[src/rtl/mmio_bridge_pkg.sv]
// mmio_bridge_pkg: shared decode constants and types
// for the cpu-side MMIO bridge.
package mmio_bridge_pkg;

  typedef enum logic {
    SEL_RAM = 1'b0,
    SEL_IO  = 1'b1
  } sel_e;

  localparam logic [17:0] IO_BASE = 18'h30000;
  localparam logic [17:0] IO_UART = 18'h30000;
  localparam logic [17:0] IO_CLK  = 18'h30004;
  localparam logic [17:0] IO_CLK1 = 18'h30005;
  localparam logic [17:0] IO_CLK2 = 18'h30006;
  localparam logic [17:0] IO_CLK3 = 18'h30007;

  function automatic logic is_io(
    input logic [17:0] a
  );
    return a[17:16] == IO_BASE[17:16];
  endfunction

endpackage

[src/rtl/mmio_bridge_fifo.sv]
// byte_fifo: power-of-two byte queue holding the
// UART TX stream; push and pop may share a cycle.
module byte_fifo #(
  parameter int DEPTH = 16
) (
  input  logic                    clk_in,
  input  logic                    rst_in,
  input  logic                    push,
  input  logic                    pop,
  input  logic [7:0]              din,
  output logic [7:0]              dout,
  output logic                    empty,
  output logic                    full,
  output logic [$clog2(DEPTH):0]  count,
  output logic [$clog2(DEPTH):0]  count_nxt
);

  localparam int AW = $clog2(DEPTH);
  localparam logic [AW-1:0] P1 = AW'(1);
  localparam logic [AW:0] C1 = (AW+1)'(1);
  localparam logic [AW:0] CMAX = (AW+1)'(DEPTH);

  logic [7:0] mem_q [DEPTH];
  logic [AW-1:0] wr_q, wr_d;
  logic [AW-1:0] rd_q, rd_d;
  logic [AW:0] cnt_q, cnt_d;
  logic do_push, do_pop;

  always_comb begin
    empty = cnt_q == '0;
    full = cnt_q == CMAX;
    do_pop = pop & ~empty;
    // a pop frees the slot a full-queue push lands in
    do_push = push & (~full | do_pop);
    wr_d = do_push ? wr_q + P1 : wr_q;
    rd_d = do_pop ? rd_q + P1 : rd_q;
    cnt_d = cnt_q;
    unique case ({do_push, do_pop})
      2'b10: cnt_d = cnt_q + C1;
      2'b01: cnt_d = cnt_q - C1;
      default: ;
    endcase
    dout = mem_q[rd_q];
    count = cnt_q;
    count_nxt = cnt_d;
  end

  always_ff @(posedge clk_in) begin
    if (rst_in) begin
      wr_q <= '0;
      rd_q <= '0;
      cnt_q <= '0;
    end else begin
      wr_q <= wr_d;
      rd_q <= rd_d;
      cnt_q <= cnt_d;
    end
  end

  always_ff @(posedge clk_in) begin
    if (do_push) mem_q[wr_q] <= din;
  end

endmodule

[src/rtl/mmio_bridge.sv]
// mmio_bridge: cpu byte-bus decode to RAM or I/O,
// UART TX queue, RX pop, cycle counter and halt flag.
module mmio_bridge
  import mmio_bridge_pkg::*;
#(
  parameter int TX_DEPTH    = 16,
  parameter int FULL_MARGIN = 2,
  parameter int CNT_W       = 32
) (
  input  logic        clk_in,
  input  logic        rst_in,
  input  logic        rdy_in,
  input  logic [31:0] cpu_a,
  input  logic        cpu_wr,
  input  logic [7:0]  cpu_dout,
  output logic [7:0]  cpu_din,
  output logic        io_buffer_full,
  output logic        ram_en,
  output logic        ram_wr,
  output logic [16:0] ram_a,
  output logic [7:0]  ram_dout,
  input  logic [7:0]  ram_din,
  output logic [7:0]  tx_data,
  output logic        tx_valid,
  input  logic        tx_ready,
  input  logic [7:0]  rx_data,
  input  logic        rx_valid,
  output logic        rx_pop,
  output logic        prog_done
);

  localparam int CW = $clog2(TX_DEPTH);
  localparam logic [CNT_W-1:0] T1 = CNT_W'(1);

  logic [17:0] a;
  logic acc, io, rd_io, wr_io;
  logic push, pop, empty, full;
  logic [7:0] fifo_din, fifo_dout;
  logic [CW:0] cnt, cnt_nx;

  sel_e sel_q, sel_d;
  logic [7:0] rd_q, rd_d;
  logic [31:0] snap_q, snap_d;
  logic [CNT_W-1:0] tick_q, tick_d;
  logic halt_q, halt_d;
  logic done_q, done_d;
  logic bfull_q, bfull_d;
  logic unused_ok;

  assign a = cpu_a[17:0];
  assign unused_ok = ^{cpu_a[31:18], cnt, full};

  byte_fifo #(
    .DEPTH(TX_DEPTH)
  ) u_txq (
    .clk_in   (clk_in),
    .rst_in   (rst_in),
    .push     (push),
    .pop      (pop),
    .din      (fifo_din),
    .dout     (fifo_dout),
    .empty    (empty),
    .full     (full),
    .count    (cnt),
    .count_nxt(cnt_nx)
  );

  always_comb begin
    acc = rdy_in & ~rst_in;
    io = is_io(a);
    rd_io = acc & io & ~cpu_wr;
    wr_io = acc & io & cpu_wr;

    ram_en = acc & ~io;
    ram_wr = ram_en & cpu_wr;
    ram_a = a[16:0];
    ram_dout = cpu_dout;

    rx_pop = rd_io & (a == IO_UART) & rx_valid;
    pop = ~empty & tx_ready;

    push = 1'b0;
    fifo_din = cpu_dout;
    halt_d = halt_q;
    if (wr_io & ~halt_q) begin
      unique case (1'b1)
        a == IO_UART: push = cpu_dout != 8'h00;
        a == IO_CLK: begin
          // terminator bypasses the zero filter
          push = 1'b1;
          fifo_din = 8'h00;
          halt_d = 1'b1;
        end
        default: ;
      endcase
    end

    sel_d = sel_q;
    rd_d = rd_q;
    snap_d = snap_q;
    if (acc) sel_d = io ? SEL_IO : SEL_RAM;
    if (rd_io) begin
      unique case (1'b1)
        a == IO_UART:
          rd_d = rx_valid ? rx_data : 8'h00;
        a == IO_CLK: begin
          snap_d = 32'(tick_q);
          rd_d = tick_q[7:0];
        end
        a == IO_CLK1: rd_d = snap_q[15:8];
        a == IO_CLK2: rd_d = snap_q[23:16];
        a == IO_CLK3: rd_d = snap_q[31:24];
        default: rd_d = 8'h00;
      endcase
    end

    tick_d = tick_q + T1;
    done_d = done_q | (halt_q & empty & ~pop);
    // next-state count so the flag leads in-flight writes
    bfull_d =
      (TX_DEPTH - int'(cnt_nx)) <= FULL_MARGIN;

    cpu_din = (sel_q == SEL_RAM) ? ram_din : rd_q;
    tx_data = fifo_dout;
    tx_valid = ~empty;
    prog_done = done_q;
    io_buffer_full = bfull_q;
  end

  always_ff @(posedge clk_in) begin
    if (rst_in) begin
      sel_q <= SEL_RAM;
      rd_q <= '0;
      snap_q <= '0;
      tick_q <= '0;
      halt_q <= 1'b0;
      done_q <= 1'b0;
      bfull_q <= 1'b0;
    end else begin
      sel_q <= sel_d;
      rd_q <= rd_d;
      snap_q <= snap_d;
      tick_q <= tick_d;
      halt_q <= halt_d;
      done_q <= done_d;
      bfull_q <= bfull_d;
    end
  end

endmodule

[config.mk]
export PLATFORM = asap7
export DESIGN_NAME = mmio_bridge
export DESIGN_NICKNAME = d
export VERILOG_FILES = /design/src/rtl/mmio_bridge_pkg.sv /design/src/rtl/mmio_bridge_fifo.sv /design/src/rtl/mmio_bridge.sv
export SDC_FILE = /design/constraint.sdc
export NUM_CORES = 1
export LEC_CHECK = 0
export BUFFER_PORTS_ARGS = -buffer_cell BUFx2_ASAP7_75t_R
export CORE_MARGIN = 1
export CORE_UTILIZATION = 45
export CORNER = TC
export DETAILED_ROUTE_END_ITERATION = 6
export PLACE_DENSITY = 0.71
export SYNTH_ARGS = -nofsm -noshare
export SYNTH_HDL_FRONTEND = slang
export SYNTH_SLANG_ARGS = --single-unit
[constraint.sdc]
# times in ps, capacitances in fF
create_clock -name clk_in -period 425 [get_ports clk_in]
set_clock_uncertainty 15 [all_clocks]
set_input_delay 42.5 -clock clk_in [delete_from_list [all_inputs] [get_ports clk_in]]
set_output_delay 42.5 -clock clk_in [all_outputs]
set_load 1 [all_outputs]
==> results of run 1 <==
-- worst max-delay path, stage by stage (launching register included) --
cell      delay (ps)
DFFHQNx3          69
BUFx12f           25
BUFx12f           25
NAND2x1           10
OA211x2           37
OR3x1             33
AND3x1            19
AO21x1            25
BUFx3             21
-- state kept, by name, summed over array words and instances (netlist names), named ones only --
signal,cells
tick_q,32
io_buffer_full,1
u_txq.mem_q,128
halt_q,1
prog_done,1
snap_q,24
u_txq.count,5
sel_q,1
u_txq.wr_q,4
u_txq.rd_q,4
rd_q,8
-- logic make-up (layout without fill, tap and decap cells) --
family / after synthesis / count (layout) / share of synthesized area, %
and+or+nand+nor: 426 / 426 / 25.5
AOI/OAI and AO/OA: 314 / 314 / 22.7
buffers and inverters: 219 / 335 / 8.65
DFF: 213 / 213 / 41.4
xor gates and xnor gates: 15 / 15 / 1.61
adders and majority gates: 1 / 1 / 0.136
-- cell type report --
type | instances | area (µm²) | area share [%]
Inverter | 104 | 4.58 | 2.71
Clock buffer | 48 | 6.69 | 3.97
Sequential cell | 213 | 62.1 | 36.8
Multi-Input combinational cell | 756 | 74.9 | 44.4
Clock inverter | 1 | 0.102 | 0.0605
Timing Repair Buffer | 182 | 16.3 | 9.67
Tap cell | 134 | 3.91 | 2.32
-- cells in the final DEF, fill, tap and decap left out, types with 2 or more instances in the layout --
cell / instances
AO21x1: 44
OR2x2: 19
INVx1: 102
BUFx6f: 20
XOR2x2: 4
OR5x1: 9
AOI21x1: 10
BUFx8: 24
OAI21x1: 20
OA222x2: 8
NAND2x1: 237
DFFHQNx1: 212
INVx2: 2
BUFx2: 130
XNOR2x2: 10
BUFx3: 37
NOR2x1: 12
OA21x2: 137
AND3x1: 39
OR4x1: 39
OA211x2: 90
AND2x2: 28
BUFx10: 3
OR3x1: 36
AOI211x1: 2
BUFx4f: 8
AND4x1: 3
BUFx12f: 5
BUFx4: 3
-- metrics by stage --
step,worst slack [ps],hold WS (ps)
5_1_grt,-10.5,0.209
3_5_place_dp,2.60,45.3
4_1_cts,-1.57,0.0323
6_report,-0.168,4.23
2_1_floorplan,-9.13,25.1
3_3_place_gp,4.73,44.7
-- power by group through the flow --
| stage | Combinational (mW) | Clock [mW] | Sequential [mW] |
|---|---|---|---|
| 2_1_floorplan | 0.245 | 0 | 0.647 |
| 3_3_place_gp | 0.288 | 0 | 0.658 |
| 3_5_place_dp | 0.290 | 0 | 0.658 |
| 4_1_cts | 0.320 | 0.505 | 0.633 |
| 5_1_grt | 0.348 | 0.525 | 0.633 |
| 6_report | 0.335 | 0.499 | 0.633 |
-- what timing repair did --
item                                   CTS  global route
setup buffers                            3             0
gates cloned                             0             2
setup endpoints to repair                8             8
pin swaps                                4             2
hold buffers                            29             0
gates resized for setup                 12            10
endpoints found under the hold margin   13             0
-- how the worst max path moves through the flow --
stage / from / endpoint / slack, ps / depth (start not counted)
floorplan: cpu_a[12] / io_buffer_full / -9 / 13
global placement: cpu_a[12] / io_buffer_full / 5 / 12
detailed placement: cpu_a[12] / io_buffer_full / 3 / 11
CTS: flop / tx_data[0] / -2 / 8
global route: flop / tx_data[0] / -10 / 8
finish: flop / tx_data[1] / -0.2 / 8
-- per-layer routing --
| layer | vias to the layer above | global-route usage [%] | routed length, µm |
|---|---|---|---|
| M2 | 5609 | 19.4 | 1140 |
| M3 | 529 | 17.5 | 1430 |
| M1 | 4177 | - | - |
| M7 | - | 0 | 0 |
| M4 | 141 | 1.65 | 204 |
| M6 | 0 | 0 | 0 |
| M5 | 0 | 2.19 | 128 |
==> results.toml, run 1 <==
[run_status]
status = "finished, violations left"
violations = "setup timing"

[logic_synthesis]
synth_top_flop_cell = "DFFHQNx1"
yosysSeqAreaShare_pct = 41.4
synth-seq-cells = 213
yosysWarnings = 1
syn-instance-count = 1188
synth_common_cells = "NAND2x1, DFFHQNx1, OA21x2, BUFx2, INVx1"
syn_area_um2 = 150
yosysTopAreaCell = "DFFHQNx1"
syn_nets = 1251
ys_top_cells_by_area = "DFFHQNx1, NAND2x1, OA21x2"
ys_types = 30
syn_avg_cell_area_um2 = 0.126
yosysTopAreaCellShare_pct = 41.4
async_reset_ff_share_pct = 0
synth.most_common_cell = "NAND2x1"

[critical_path]
r2r_end = "tick_q[26]"
worstPathRequired_ps = 368
reg2reg_depth = 8
reg2reg_slack_ps = 15
cp.arrival_ps = 368
path_class = "flop to output port"
startpoint_type = "flop"
endpoint_kind = "output port"
timing.rr.start = "tick_q[3]"
crit_path_max_fanout = 21

[floorplan]
fp.dieH_um = 20.3
rows = 67
coreArea_um2 = 329
start_util_pct = 45.5
die_w_um = 20.3
ios = 109
die_area_um2 = 410

[timing]
relSlewSlack_pct = 55.6
finalCritPeriodShare_pct = 100
finalHoldViolCount = 0
fmax_ghz = 2.35
slew_violations = 0
rsz0062_at_grt = "yes"
tightest_slew_ps = 142
finalSetupTns_ps = -0.168
setup_violations = 1
fin_ws_ps = -0.168
period_minus_slack_ps = 425

[grt]
grt_usage_pct = 8.42
grt_max_degree = 49
grt_first_pass_wirelength_mm = 4.60
grt_pass1_vias = 9472
grt-ovfl-total = 0

[layout]
synthToLayoutAreaGrowth_pct = 12.5
fin_cells = 1438
antenna_cells = 0
final_util_pct = 51.2
fill_cells = 1620
nets = 1347
drive_gt1_share_pct = 40.9
design_area_um2 = 169

[power_and_ir_drop]
switchingPower_mw = 0.390
ir_worst_vdd_mv = 2.35
power_frac_comb_pct = 22.8
p_int_mw = 1.08
p_per_area_nw_per_um2 = 8700
fin_total_pwr_mw = 1.47
p_seq_share_pct = 43.2
p_leak_nw = 178
clock_power_share_pct = 34.0
switching_share_pct = 26.6

[place]
place_area_um2 = 158
dp_cells = 1355
numPortBuffers = 94
hpwl_mm = 1.95
gp_congestion = 0.585

[clock_tree]
ctsHtreeMaxLevel = 1
path_clk_slew_ps = 16
tritoncts = "done"
insertion_delay_ps = 98
cts.path.max_buffers = 3
cts_buffers = 27
clockRootBuffer = "BUFx4"
cts_sinks = 213

[worst_hold_path]
whs_path_depth = 3
min_path_type = "input pin to flop"
hold_end = "u_txq.mem_q[11][1]"
hold_start = "cpu_dout[1]"

[route]
routed-via-count = 10500
via_per_inst = 7.27
ant_nets = 0
route.detailed.drc = 0
wl_per_cell_um = 2.02
routed_wl_mm = 2.91
dr.first_iter.drc_count = 263
dr.pass1.iters = 4

[flow_run]
maxCapViolations = 0
Power figures use the tool's default switching activity.
==> run 2, diff against run 1 <==
- BUFFER_PORTS_ARGS: -buffer_cell BUFx2_ASAP7_75t_R -> -buffer_cell BUFx4_ASAP7_75t_R
==> run 2 against run 1 <==
Against the previous run: fmax fell by 1.3%; highest routed layer unchanged; total power grew 2.2%; sequential share of layout area shrank 0.74 points; global-route usage rose by 0.35 points; die area did not move; the run still ends with setup timing unresolved; count of clock-buffer cells in the layout decreased by 3; routed wire length is 4.1% higher; flip-flop and latch count unchanged; largest cell class unchanged.
==> results.toml, run 2 (synthesized netlist as in run 1, its figures left out) <==
[flow_run]
maxCapViolations = 0

[grt]
grt_use_m3_pct = 18.1
top_usage_layer = "M2"
use_m4_pct = 1.65
grt_pass1_vias = 9625
m2_usage_pct = 20.7
grt_usage_pct = 8.77
grt_max_degree = 49
grt-ovfl-total = 0
grt_first_pass_wirelength_mm = 4.76

[critical_path]
r2r_end = "tick_q[26]"
cp_top_family = "flip-flops"
path_class = "flop to output port"
cp_slowest_stage_delay_ps = 76
crit_path_frequent_cell = "BUFx12f"
cp.arrival_ps = 373
worstPathRequired_ps = 368
reg2reg_slack_ps = 24
startpoint_type = "flop"
critPathBufInv = 3
crit_path_max_fanout = 7
endpoint_kind = "output port"
timing.rr.start = "tick_q[3]"
reg2reg_depth = 8
slowest_stage = "DFFHQNx3"
path_cells = "BUFx12f -> BUFx12f -> NAND2x1 -> OA211x2 -> OR3x1 -> AND3x1 -> AO21x1 -> BUFx4f"

[timing]
finalCritPeriodShare_pct = 101
period_minus_slack_ps = 431
slew_violations = 0
fmax_ghz = 2.32
setup_violations = 8
relSlewSlack_pct = 54.6
fin_hold_ws_ps = 4.58
tightest_slew_ps = 145
finalHoldViolCount = 0
rsz0062_at_grt = "yes"
fin_ws_ps = -5.97
finalSetupTns_ps = -30.5

[floorplan]
fp.dieH_um = 20.3
die_w_um = 20.3
ios = 109
coreArea_um2 = 329
start_util_pct = 45.5
die_area_um2 = 410
rows = 67

[clock_tree]
cts_buffers = 26
ctsHtreeMaxLevel = 1
path_clk_slew_ps = 16
tritoncts = "done"
insertion_delay_ps = 98
cts_sinks = 213
clockRootBuffer = "BUFx4"
cts.path.max_buffers = 3

[layout]
layout_common_cells = "NAND2x1, DFFHQNx1, OA21x2"
final_common_cell = "NAND2x1"
antenna_cells = 0
drive_gt1_share_pct = 40.8
largest_reg_flops = 128
synthToLayoutAreaGrowth_pct = 14.8
regMostFlops = "u_txq.mem_q"
nets = 1348
reg_top3 = "u_txq.mem_q x128, tick_q x32, snap_q x24"

[worst_hold_path]
hold_end = "prog_done"
hold_start = "rst_in"
whs_path_depth = 5
min_path_type = "input pin to flop"

[route]
routed-via-count = 10500
via_per_inst = 7.31
route.detailed.drc = 0
ant_nets = 0
dr.pass1.iters = 3
dr.first_iter.drc_count = 197
routed_wl_mm = 3.03
wl_per_cell_um = 2.11

[power_and_ir_drop]
p_per_area_nw_per_um2 = 8720
ir_worst_vdd_mv = 2.55
p_leak_nw = 185

[place]
gp_congestion = 0.577
hpwl_mm = 1.96
numPortBuffers = 94
dp_slack_ps = -1.32

[run_status]
status = "finished, violations left"
violations = "setup timing"
-- run 2: cell count changes in the layout (fill, tap and decap cells not counted), sizes merged --
| cell | previous run | this run |
|---|---|---|
| INV | 105 | 104 |
| BUF | 230 | 229 |
-- run 2: tightest hold or removal path, delay by kind of cell --
kind | cells | cell delay [ps]
buffers and inverters | 4 | 75
and+or+nand+nor | 1 | 12
-- run 2: how the worst max path moves through the flow --
stage	start	end	slack [ps]	cells past startpoint
2_1_floorplan	cpu_a[12]	io_buffer_full	-9	13
3_5_place_dp	cpu_a[12]	io_buffer_full	-1	11
3_3_place_gp	cpu_a[12]	io_buffer_full	-3	12
4_1_cts	flop	tx_data[0]	-10	8
6_report	flop	tx_data[3]	-6	8
5_1_grt	flop	tx_data[6]	-17	8
-- run 2: layer usage --
layer  routed length, µm  vias to the layer above
M1                     -                     4176
M6                     0                        0
M2                  1180                     5673
M7                     0                        -
M3                  1510                      532
M5                   110                        0
M4                   227                      115
-- run 2: through the flow --
stage	instances	power, mW	util (%)	instance area, µm²
after CTS	1430	1.48	51.9	171
final	1436	1.50	52.3	172
after detailed placement	1354	0.954	48.9	161
after global routing	1436	1.54	52.3	172
after global placement	1354	0.954	48.9	161
after floorplan	1188	0.893	-	150
-- run 2: what timing repair did --
| item | 4_1_cts | 5_1_grt |
|---|---|---|
| setup endpoints to repair | 8 | 8 |
| hold buffers | 22 | 2 |
| gates cloned | 6 | 4 |
| endpoints found under the hold margin | 13 | 4 |
| setup buffers | 3 | 0 |
| gates resized for setup | 30 | 9 |
| pin swaps | 7 | 10 |
-- run 2: area by class of cell --
class / instances / area (µm²)
inverters: 104 / 4.62
multi-input cells: 756 / 74.9
repair buffers: 184 / 20.2
well taps: 134 / 3.91
clock buffers: 45 / 6.39
flip-flops and latches: 213 / 62.1
fillers: 1634 / 157
-- run 2: power breakdown --
part           total (mW)  switching, mW  internal [mW]
registers           0.634         0.0162          0.618
clock network       0.481          0.209          0.272
logic               0.385          0.173          0.212
==> run 3, diff against run 2 <==
- CAP_MARGIN: not set -> 20
- REMOVE_ABC_BUFFERS: not set -> 1
==> run 3 against run 2 <==
Against the previous run: the flow still finishes with violations (setup timing); non-clock buffer count decreased by 10; sequential power is essentially flat; critical endpoint is now tx_data[4]; highest routed layer unchanged; setup slack worse by 2.9 ps; final cell count decreased by 0.49%; design area is 0.11% lower; global-route usage up 0.29 points; combinational power fell by 7.8%; total power is 3.3% higher; fmax decreased by 0.67%; count of clock-buffer cells in the layout is 2 higher; worst hold slack better by 2.9 ps.
==> results.toml, run 3 (synthesized netlist as in run 1, its figures left out) <==
[timing]
slew_violations = 0
relSlewSlack_pct = 53.6
fin_hold_ws_ps = 7.53
fmax_ghz = 2.30
period_minus_slack_ps = 434
setup_violations = 8
fin_ws_ps = -8.88
finalHoldViolCount = 0
finalCritPeriodShare_pct = 102
rsz0062_at_grt = "yes"
tightest_slew_ps = 149

[place]
dp_cells = 1351
hpwl_mm = 2.03
numPortBuffers = 94
gp_congestion = 0.558

[critical_path]
reg2reg_slack_ps = 27
cp.arrival_ps = 376
reg2reg_depth = 8
timing.rr.start = "tick_q[3]"
r2r_end = "tick_q[26]"
path_class = "flop to output port"
crit_path_max_fanout = 20
startpoint_type = "flop"
worstPathRequired_ps = 368
endpoint_kind = "output port"

[layout]
regMostFlops = "u_txq.mem_q"
largest_reg_flops = 128
layout_common_cells = "NAND2x1, DFFHQNx1, OA21x2"
antenna_cells = 0
nets = 1338
fin_cells = 1429
fill_cells = 1625
synthToLayoutAreaGrowth_pct = 14.7
reg_top3 = "u_txq.mem_q x128, tick_q x32, snap_q x24"
drive_gt1_share_pct = 40.6
final_common_cell = "NAND2x1"

[worst_hold_path]
hold_start = "cpu_dout[4]"
whs_path_depth = 3
min_path_type = "input pin to flop"
hold_end = "u_txq.mem_q[7][4]"

[flow_run]
maxCapViolations = 0

[power_and_ir_drop]
p_per_area_nw_per_um2 = 9010
ir_worst_vdd_mv = 3.01
p_leak_nw = 184

[route]
dr.first_iter.drc_count = 345
routed-via-count = 10500
wl_per_cell_um = 2.16
dr.pass1.iters = 4
ant_nets = 0
routed_wl_mm = 3.09
route.detailed.drc = 0
via_per_inst = 7.34

[floorplan]
coreArea_um2 = 329
start_util_pct = 45.5
ios = 109
die_w_um = 20.3
fp.dieH_um = 20.3
rows = 67
die_area_um2 = 410

[grt]
grt_first_pass_wirelength_mm = 4.91
grt_pass1_vias = 9667
grt_usage_pct = 9.06
grt_max_degree = 49
grt-ovfl-total = 0

[clock_tree]
ctsHtreeMaxLevel = 1
tritoncts = "done"
path_clk_slew_ps = 17
cts.path.max_buffers = 3
cts_sinks = 213
cts_buffers = 26
insertion_delay_ps = 99
clockRootBuffer = "BUFx4"

[run_status]
status = "finished, violations left"
violations = "setup timing"
## run 3: changes by cell type in the layout (fill, tap and decap cells not counted), moves of 2 or more
cell     change
NAND2x1      -2
BUFx6f       -3
BUFx2        -8
BUFx4f       -5
BUFx10       +5
NAND2x2      +2
INVx3        +2
BUFx3        -2
BUFx4        +7
## run 3: what timing repair did
action	4_1_cts	5_1_grt
setup endpoints to repair	8	8
gates cloned	4	0
setup buffers	4	0
hold endpoints to repair	13	0
hold buffers	22	0
gates resized for setup	25	2
## run 3: area by class of cell
type | instances | area, µm² | share of cell area [%]
Clock inverter | 1 | 0.0729 | 0.0424
Clock buffer | 47 | 7.64 | 4.44
Inverter | 104 | 4.61 | 2.68
Timing Repair Buffer | 174 | 18.6 | 10.8
Sequential cell | 213 | 62.1 | 36.1
Multi-Input combinational cell | 756 | 75.0 | 43.6
Tap cell | 134 | 3.91 | 2.27
## run 3: worst max path at each step
stage,endpoint,slack (ps),depth (start not counted)
5_1_grt,tx_data[0],-17,8
4_1_cts,tx_data[4],-5,7
2_1_floorplan,tx_data[0],-224,5
6_report,tx_data[4],-9,7
3_3_place_gp,io_buffer_full,0.9,12
3_5_place_dp,io_buffer_full,-0.9,11
## run 3: worst max-delay path: stages (launching register included)
cell and delay (ps):
DFFHQNx3 73, BUFx12f 27, BUFx6f 29, OA211x2 35, OR3x1 34, AND3x1 21, AO21x1 24, BUFx4 27
## run 3: power breakdown
group	total (mW)	switching, mW	internal [mW]
registers	0.632	0.0148	0.617
logic	0.355	0.166	0.189
clock network	0.563	0.222	0.340
total	1.55	0.403	1.15
## run 3: per-layer routing
metal	wire, µm	global-route usage (%)	up-vias
M7	0	0	-
M6	0	0	0
M5	54	1.31	0
M4	271	2.28	66
M3	1470	18.2	510
M2	1300	22.2	5749
M1	-	-	4159
## run 3: metrics by stage
step	utilization (%)	area [µm²]	TNS (ps)	power (mW)	worst slack, ps
after CTS	52.2	172	-25.9	1.55	-5.05
after global routing	52.2	172	-116	1.59	-16.5
after global placement	48.8	161	0	0.955	0.913
final	52.2	172	-47.6	1.55	-8.88
after detailed placement	48.8	161	-0.930	0.957	-0.930
after floorplan	-	142	-1813	0.869	-224
